==> config.mk <==
export PLATFORM = asap7
export DESIGN_NAME = pipe_hazard_tracker
export DESIGN_NICKNAME = d
export VERILOG_FILES = /design/src/rtl/pipe_pkg.sv /design/src/rtl/hazard_slot_match.sv /design/src/rtl/pipe_hazard_tracker.sv
export SDC_FILE = /design/constraint.sdc
export NUM_CORES = 1
export LEC_CHECK = 0
export BUFFER_PORTS_ARGS = -buffer_cell BUFx2_ASAP7_75t_R
export CELL_PAD_IN_SITES_DETAIL_PLACEMENT = 1
export CELL_PAD_IN_SITES_GLOBAL_PLACEMENT = 1
export CORE_MARGIN = 1
export CORE_UTILIZATION = 35
export CORNER = BC
export CTS_BUF_LIST = BUFx2_ASAP7_75t_R
export DETAILED_ROUTE_END_ITERATION = 10
export PLACE_DENSITY = 0.77
export SLEW_MARGIN = 10
export SYNTH_ARGS = -nofsm -noshare
export SYNTH_HDL_FRONTEND = slang
export SYNTH_SLANG_ARGS = --single-unit
export TNS_END_PERCENT = 1
==> constraint.sdc <==
# times in ps, capacitances in fF
create_clock -name clk -period 310 [get_ports clk]
set_input_delay 15.5 -clock clk [delete_from_list [all_inputs] [get_ports clk]]
set_output_delay 15.5 -clock clk [all_outputs]
set_load 2 [all_outputs]
==> src/rtl/pipe_pkg.sv <==
// pipe_pkg: shared types and sizes for the pipeline hazard tracker
//   slot_t      - one tracked pipeline slot {valid, wr_en, dest, is_load}
//   NUM_REGS    - register file size
//   REG_W       - register index width
//   STALL_CNT_W - stall cycle counter width
//   is_src()    - true when a slot holds a pending write to a real register (R0 excluded)
package pipe_pkg;
    localparam int NUM_REGS    = 8;
    localparam int REG_W       = 3;
    localparam int STALL_CNT_W = 16;

    typedef struct packed {
        logic             valid;
        logic             wr_en;
        logic [REG_W-1:0] dest;
        logic             is_load;
    } slot_t;

    function automatic logic is_src(input slot_t s);
        return s.valid & s.wr_en & (s.dest != '0);
    endfunction
endpackage

==> src/rtl/hazard_slot_match.sv <==
// hazard_slot_match: flags one source register as dependent on one tracked slot
//   slot - tracked slot contents
//   src  - decode-stage source register index
//   hit  - slot is a hazard source writing src
module hazard_slot_match
    import pipe_pkg::*;
(
    input  slot_t            slot,
    input  logic [REG_W-1:0] src,
    output logic             hit
);
    assign hit = is_src(slot) & (slot.dest == src);
endmodule

==> src/rtl/pipe_hazard_tracker.sv <==
// pipe_hazard_tracker: RAW interlock for a 5-stage pipe (EX/MEM/WB write tracking)
//   clk           - system clock, rising edge
//   rst_n         - asynchronous active-low reset
//   issue_valid   - decode presents an instruction
//   issue_wr_en   - it writes the register file
//   issue_dest    - its destination register
//   issue_is_load - it is a memory load
//   q_rs, q_rt    - decode source fields
//   q_rt_used     - Rt is a real source operand
//   flush         - redirect; kill the presented instruction
//   stall         - hold PC and IF/ID, bubble into ID/EX
//   busy          - per-register pending-write map
//   stall_cnt     - saturating count of stall cycles
// Macro PIPE_HAZARD_FWD_EN: with full forwarding only load-use in EX interlocks;
// undefined, any pending EX or MEM write to a source interlocks.
module pipe_hazard_tracker
    import pipe_pkg::*;
(
    input  logic                   clk,
    input  logic                   rst_n,
    input  logic                   issue_valid,
    input  logic                   issue_wr_en,
    input  logic [REG_W-1:0]       issue_dest,
    input  logic                   issue_is_load,
    input  logic [REG_W-1:0]       q_rs,
    input  logic [REG_W-1:0]       q_rt,
    input  logic                   q_rt_used,
    input  logic                   flush,
    output logic                   stall,
    output logic [NUM_REGS-1:0]    busy,
    output logic [STALL_CNT_W-1:0] stall_cnt
);
    slot_t            ex_q, mem_q, wb_q, ex_d;
    logic [REG_W-1:0] srcs [2];
    logic [1:0]       ex_hit, src_hit;
    logic             unused_ld;

    assign srcs[0] = q_rs;
    assign srcs[1] = q_rt;

    genvar s;
    generate
        for (s = 0; s < 2; s++) begin : g_ex
            hazard_slot_match u_ex (.slot(ex_q), .src(srcs[s]), .hit(ex_hit[s]));
        end
    endgenerate

`ifdef PIPE_HAZARD_FWD_EN
    assign src_hit = ex_hit & {2{ex_q.is_load}};
`else
    logic [1:0] mem_hit;
    generate
        for (s = 0; s < 2; s++) begin : g_mem
            hazard_slot_match u_mem (.slot(mem_q), .src(srcs[s]), .hit(mem_hit[s]));
        end
    endgenerate
    assign src_hit = ex_hit | mem_hit;
`endif

    // Gated by rst_n so stall is low during reset regardless of inputs.
    assign stall = rst_n & issue_valid & ~flush & (src_hit[0] | (q_rt_used & src_hit[1]));

    assign ex_d = (issue_valid & ~stall & ~flush) ? '{1'b1, issue_wr_en, issue_dest, issue_is_load} : '0;

    // is_load only matters for EX under forwarding; keep the record uniform anyway.
    assign unused_ld = ^{ex_q.is_load, mem_q.is_load, wb_q.is_load};

    always_comb begin
        busy = '0;
        if (is_src(ex_q)) busy[ex_q.dest] = 1'b1;
        if (is_src(mem_q)) busy[mem_q.dest] = 1'b1;
        if (is_src(wb_q)) busy[wb_q.dest] = 1'b1;
    end

    always_ff @(posedge clk or negedge rst_n) begin
        if (!rst_n) begin
            ex_q      <= '0;
            mem_q     <= '0;
            wb_q      <= '0;
            stall_cnt <= '0;
        end else begin
            ex_q  <= ex_d;
            mem_q <= ex_q;
            wb_q  <= mem_q;
            if (stall && stall_cnt != '1) stall_cnt <= stall_cnt + 1'b1;
        end
    end
endmodule

# Yosys cells after proc, flatten, opt, wreduce, memory -nomap -nowiden
# Cells that the tools add are included.
# totals
regBits,31
latch_bits,0
mem_bits_rw,0
rom_bits,0
inputBits,16
output_inout_bits,25
wordCells,61
memories,0
# classes
addsub,1
mul,0
div_mod_pow,0
n_lt_le_gt_ge,6
n_eq_ne,5
shifts,0
n_mux,10
bitwise,22
n_reduce_logical,7
# ops
op,count
two-way mux 8 bit,3
"adder 16 x 1 -> 16 bit, second input constant",1
bitwise AND 1 bit,16
"inequality test 16 bit, second input constant",1
bitwise OR 8 bit,2
== test 3 bit,4
"less-than comparator 3 x 4 -> 1 bit, second input constant",3
demux 1 bit (select 3 bit),3
"greater-or-equal comparator 3 x 1 -> 1 bit, second input constant",3
nonzero test 3 bit,3
two-way mux 6 bit,1
logical AND 1 bit,4
two-way mux 1 bit,3
NOT 1 bit,2
bitwise OR 2 bit,1
bitwise OR 1 bit,1

# Depth between registers and ports, before layout
# Gate-level depths: netlist of the first run.
# logic_depth
ltp_word,11
depth_mapped,9
depth_no_buf,6

# By module
# A second synthesis of the first run with hierarchy kept.
# hier_totals
hier_cells,197
hier_area_um2,28.752
# by_module_without_submodules
module,n_inst,cells_per_inst,area_each_um2
pipe_hazard_tracker,1,169,25.486
hazard_slot_match,4,7,0.816

# Worst setup path after synthesis of the first run
# OpenSTA, ideal clock, no wires.
# synth_timing
path_type,register to register
from,register stall_cnt[2]
to,register stall_cnt[13]
arrival_ps,223.2
path_slack_ps,72.1
stages_incl_launch_ff,7
n_path_buf,0
cell_sequence,DFFASRHQNx1 > OR5x1 > OR3x2 > OR5x1 > OA211x2 > AND3x1 > XNOR2x2
# synth_via
elab_chain_cells,2
word_cells_on_any_way,3
cone_classes,add/sub: 1; eq/ne: 1; reduce/logical: 1
# synth_lines
item,line_no,text
from (decl),pipe_hazard_tracker.sv:31,output logic [STALL_CNT_W-1:0] stall_cnt
from (signal assigned),pipe_hazard_tracker.sv:85,if (stall && stall_cnt != '1) stall_cnt <= stall_cnt + 1'b1;
branches (longest 2 deep; another with adder 16 x 1 -> 16 bit),-,
# Several ways; the timed one is not identified.
# A chain may end at the register's enable or synchronous reset.

# Final worst setup path of the first run
# layout_timing
from,register ex_q[1] (netlist name)
to,output stall
# layout_via
elab_chain_cells,7
word_cells_on_any_way,10
cone_classes,eq/ne: 2; bitwise: 7; reduce/logical: 1
# layout_lines
item,line_no,text
from (decl),pipe_hazard_tracker.sv:33,"slot_t ex_q, mem_q, wb_q, ex_d;"
from (signal assigned),pipe_hazard_tracker.sv:77,ex_q <= '0;
from (signal assigned),pipe_hazard_tracker.sv:82,ex_q <= ex_d;
nonzero test 3 bit,pipe_pkg.sv:20,return s.valid & s.wr_en & (s.dest != '0);
bitwise AND 1 bit,pipe_pkg.sv:20,
bitwise AND 1 bit,hazard_slot_match.sv:12,assign hit = is_src(slot) & (slot.dest == src);
bitwise OR 2 bit (*),pipe_hazard_tracker.sv:57,assign src_hit = ex_hit | mem_hit;
bitwise AND 1 bit,pipe_hazard_tracker.sv:61,assign stall = rst_n & issue_valid & ~flush & (src_hit[0] | (q_rt_used & src_hit[1]));
bitwise OR 1 bit (*),pipe_hazard_tracker.sv:61,
bitwise AND 1 bit (*),pipe_hazard_tracker.sv:61,
to (decl),pipe_hazard_tracker.sv:29,"output logic stall,"
# Mark *: on every way between the ends. The rest lies on a longest branch, timed or not.

==> metrics.txt, run 1 <==
fin crit period 260 ps; global-route wire length before repair 843 um; Reg clk slew, reported paths 22 ps; root buf cell BUFx2; number of buffers added on ports 38; most common cell after layout, fill and taps aside BUFx2; Mapped Avg Cell Area 0.140 um^2; Setup crit end kind primary output; setup_tns 0 ps; worst path required time 295 ps; layout net count 287; Top Metal Used M5; Inserted Diodes 0; Clock H-tree levels 2; most frequent cells in the layout BUFx2 (54), INVx1 (42), DFFASRHQNx1 (31), TIEHIx1 (31), AND3x1 (16); CTS Buf Count 5; kind of critical path flop to primary output; Final Hold Vio Count 0; Yosys cell types 36; Vias/cell 5.57; Routed M2 length 179 um; FF/Latch Area 11.8 um^2; largest net degree at the start of global routing 33; footprint of the multi-input gates 12.6 um^2; Initial Util 0.360; clock latency on the worst-skew pair 37 ps; CP Launch Type flop; initial drt markers 43; total power 231 uW; die width 10.8 um; Max-cap violations 0; gpl congestion 0.592; clk sink count 31; share of layout cells above drive strength 1 0.393; dpl hpwl 397 um; Post-synth ARST share 1.00; Routed Antenna Nets 0; vias 1,870; Leak 0.0197 uW; Max Slew Vio Count 0; RSZ-0062 raised after global routing false; Power Density 6850 nW/um^2; Core ar. 75.6 um^2; Slew HR 0.740; routed wl M3 267 um; vias in the first global route 1,908; setup ws final 49.9 ps; # setup viols final 0; Slew @ Worst Pin 83.2 ps; Hold WS 4.37 ps; clk buf depth 2; IO Pins 41; crit path max fanout 18; ys flop type DFFASRHQNx1; Synth warnings 1; CP arrival 245 ps; pre-CTS WS 56.5 ps; drt first pass iters 4; Final Cycle Share 0.839; placed cell areas 32.4 um^2; Max IR drop VDD 0.00223 V; Fill cells 520; Die Y 10.8 um; global route overflow 0; # DRC 0; Total Wirelength 508 um; Synth Cell Area 27.2 um^2; Synth Instances 194; Core Rows 32; fin area 33.8 um^2; GR Util All Layers 0.0570; WL/cell 1.51 um; Area Overhead vs Synth 24.0%; wire length on M4 31 um; sequential area share after synthesis 0.431; Max Clk Rate 3850 MHz; total die area 117 um^2; clk_skew 3.73 ps; CTS tree built; number of setup buffers added after CTS 0; #FFs+latches synth 31; hold crit path type primary input to async pin; outcome finished clean
registers in the layout, summed over array words and instances (netlist names):
name / cells
wb_q: 5
stall_cnt: 16
ex_q: 5
mem_q: 5
timing repair:
action,4_1_cts,5_1_grt
hold buffers,11,0
resized for setup,0,0
hold endpoints to repair,14,0
area by class of cell:
class | instances | share of cell area
multi-input combinational | 107 | 0.372
sequential | 31 | 0.348
timing repair buffer | 51 | 0.111
inverter | 43 | 0.0561
tap | 64 | 0.0553
tie | 32 | 0.0415
clock buffer | 5 | 0.0108
clock inverter | 3 | 0.00561
final timing paths:
path | cells past startpoint | from | slack [ps] | endpoint
max in group asynchronous | 3 | rst_n | 279 | stall_cnt[8]
setup / recovery | 5 | ex_q[1] | 50 | stall
setup reg to reg | 6 | stall_cnt[2] | 53 | stall_cnt[8]
hold reg to reg | 1 | ex_q[5] | 38 | mem_q[5]
min in group clk | 4 | issue_dest[1] | 12 | ex_q[2]
hold / removal | 3 | rst_n | 4 | stall_cnt[0]
Yosys cell counts (all sizes together) (4+ instances only):
library cell / instances / share of area
OR4: 4 / 0.016
NOR2: 8 / 0.026
AND2: 6 / 0.019
DFFASRHQN: 31 / 0.43
XNOR2: 12 / 0.075
AND4: 10 / 0.039
INV: 43 / 0.070
OA21: 4 / 0.015
XOR2: 12 / 0.071
AND3: 17 / 0.055
OR3: 11 / 0.044
BUF: 11 / 0.035
OR2: 4 / 0.013
stage by stage:
stage	std cells	util
final	336	0.447
after global routing	336	0.447
after CTS	336	0.447
after detailed placement	317	0.429
after global placement	317	0.429
after floorplan	224	-
power breakdown:
group / leakage (uW) / internal (uW) / total [uW] / switching (uW)
combinational: 0.0158 / 18.4 / 35.8 / 17.4
sequential: 0.00358 / 112 / 117 / 5.49
clock: 0.000332 / 25.6 / 78.4 / 52.8
routing by layer:
layer | GRT usage | vias up
M7 | 0 | -
M6 | 0 | 0
M5 | 0.0248 | 0
M4 | 0.0150 | 33
M3 | 0.119 | 83
M2 | 0.118 | 1019
M1 | - | 735
worst max-delay path: stages (launching register included):
cell and delay, ps:
DFFASRHQNx1 67, XOR2x2 33, AND4x1 25, OA211x2 20
OR2x2 34, BUFx2 24
logic make-up after synthesis:
| kind of cell | share of synthesized area |
|---|---|
| and+or+nand+nor | 0.226 |
| buffers and inverters | 0.104 |
| DFF | 0.431 |
| xor gates and xnor gates | 0.146 |
| AOI/OAI and AO/OA | 0.0889 |
| other | 0.00321 |
Power figures use the tool's default switching activity.
==> inputs of run 2 (changes only) <==
==> constraint.sdc (replaced) <==
# times in ps, capacitances in fF
create_clock -name clk -period 270 [get_ports clk]
set_input_delay 13.5 -clock clk [delete_from_list [all_inputs] [get_ports clk]]
set_output_delay 13.5 -clock clk [all_outputs]
set_load 2 [all_outputs]
==> run 2 against run 1 <==
  * Non-clock buffer count rose by 7
  * Sequential cell count did not move
  * Cell count rose by 2.1%
  * Global-route usage fell by 0.062 points
  * Design area rose by 1.8%
  * Worst hold slack improved by 1.6 ps
  * Critical path type is now flop to flop
  * Largest cell class unchanged
==> metrics.txt, run 2 (synthesized netlist as in run 1, its figures left out) <==
outcome finished clean (unchanged); CTS tree built (unchanged); RSZ-0062 raised after global routing false (unchanged); root buf cell BUFx2 (unchanged); Area Overhead vs Synth 26.2% (was 24.0%); # DRC 0 (unchanged); most frequent cells in the layout BUFx2 (54), INVx1 (42), DFFASRHQNx1 (31), TIEHIx1 (31), AND3x1 (16) (unchanged); total power 266 uW (was 231 uW); clock latency on the worst-skew pair 37 ps (about the same); Max IR drop VDD 0.00237 V (was 0.00223 V); clk buf depth 2 (unchanged); Max-cap violations 0 (unchanged); clk sink count 31 (unchanged); worst path required time 293 ps (was 295 ps); Routed M2 length 179 um (unchanged); wire length on M4 33 um (was 31 um); fin crit period 257 ps; post-route insts no fill 343 (was 336); crit path max fanout 12 (was 18); Core ar. 75.6 um^2 (unchanged); Setup crit end kind flop (was primary output); CTS Buf Count 5 (unchanged); footprint of the multi-input gates 12.6 um^2 (unchanged); Flop pwr share 0.502 (was 0.506); setup_tns 0 ps (unchanged); Core Rows 32 (unchanged); Routed Antenna Nets 0 (unchanged); Vias/cell 5.54 (was 5.57); Clock H-tree levels 2 (unchanged); Final Hold Vio Count 0 (unchanged); vias in the first global route 1,955 (was 1,908); CP arrival 280 ps (was 245 ps); Leak 0.0205 uW (was 0.0197 uW); placed cell count 324 (was 317); final core utilization 0.455 (was 0.447); kind of critical path flop to flop (was flop to primary output); post-cts hold buffer count 11 (unchanged); WL/cell 1.46 um (was 1.51 um); Die Y 10.8 um (unchanged); die width 10.8 um (unchanged); IO Pins 41 (unchanged); Inserted Diodes 0 (unchanged); layout net count 294 (was 287); vias 1,901 (was 1,870); total die area 117 um^2 (unchanged); Reg clk slew, reported paths 23 ps (was 22 ps); Net Sw Frac 0.324 (was 0.327); Fill cells 511 (was 520); Power Density 7730 nW/um^2 (was 6850 nW/um^2); initial drt markers 39 (was 43); hold crit path type primary input to async pin (unchanged); CP Launch Type flop (unchanged); Biggest register stall_cnt (unchanged); Top Metal Used M5 (unchanged); Hold WS 5.93 ps (was 4.37 ps); global-route wire length before repair 839 um (was 843 um); Slew @ Worst Pin 74.8 ps (was 83.2 ps); Max Slew Vio Count 0 (unchanged); drt first pass iters 2 (was 4); gpl congestion 0.589 (was 0.592); largest net degree at the start of global routing 33 (unchanged); number of setup buffers added after CTS 0 (unchanged); part of the power in combinational logic 0.163 (was 0.155); routed wl M3 258 um (was 267 um); most common cell after layout, fill and taps aside BUFx2 (unchanged); GR Util All Layers 0.0564 (was 0.0570); switching power 86.0 uW (was 75.7 uW); Clk pwr share 0.335 (was 0.339); Max Clk Rate 3900 MHz; number of buffers added on ports 38 (unchanged); Slew HR 0.766 (was 0.740); r2r setup slk 13 ps (was 53 ps); Initial Util 0.360 (unchanged); dpl hpwl 403 um (was 397 um); clk_skew 3.62 ps (was 3.73 ps); # setup viols final 0 (unchanged); CTS resizes 0 (unchanged); Final Cycle Share 0.950; share of layout cells above drive strength 1 0.409 (was 0.393); global route overflow 0 (unchanged); FF/Latch Area 11.8 um^2 (unchanged); number of flip-flops in the largest register 16 (unchanged); Pint 180 uW (was 156 uW); Total Wirelength 501 um (was 508 um)
==> run 2: power groups by stage <==
stage	clock, uW	sequential (uW)	combinational (uW)
after floorplan	0	135	29.9
after global placement	0	137	39.4
after detailed placement	0	138	39.9
after CTS	91.0	133	43.4
after global routing	97.0	134	45.9
final	89.0	133	43.3
==> run 2: metrics by stage <==
| step | setup slack (ps) | instance area, um^2 |
|---|---|---|
| after global placement | 21.0 | 33.0 |
| after detailed placement | 19.0 | 33.0 |
| final | 13.4 | 34.4 |
| after CTS | 13.5 | 34.4 |
| after floorplan | 32.1 | 28.5 |
| after global routing | 7.38 | 34.4 |
==> run 2: final timing paths <==
check                         startpoint             to  depth (start not counted)
max                         stall_cnt[4]   stall_cnt[6]                          6
min                                rst_n  stall_cnt[15]                          3
max reg2reg                 stall_cnt[4]   stall_cnt[6]                          6
min reg2reg                      ex_q[4]       mem_q[4]                          1
max in group asynchronous          rst_n  stall_cnt[13]                          3
min in group clk           issue_dest[1]        ex_q[2]                          4
==> run 2: routing by layer <==
metal	vias to the layer above	global-route usage
M1	746	-
M2	1048	0.112
M3	76	0.120
M4	31	0.0189
M5	0	0.0222
M6	0	0
M7	-	0
==> run 2: critical path, stage by stage, from the launching register on <==
cell	delay, ps
DFFASRHQNx1	54
OR5x1	39
OR3x2	32
OR5x1	43
OR2x2	32
AND4x2	21
XNOR2x2	20
==> run 2: area by class of cell <==
| class | count | share of cell area |
|---|---|---|
| clock buffers | 5 | 0.0106 |
| clock inverters | 3 | 0.00551 |
| inverters | 43 | 0.0551 |
| multi-input cells | 107 | 0.365 |
| flip-flops and latches | 31 | 0.342 |
| well taps | 64 | 0.0543 |
| tie cells | 32 | 0.0407 |
| repair buffers | 58 | 0.127 |
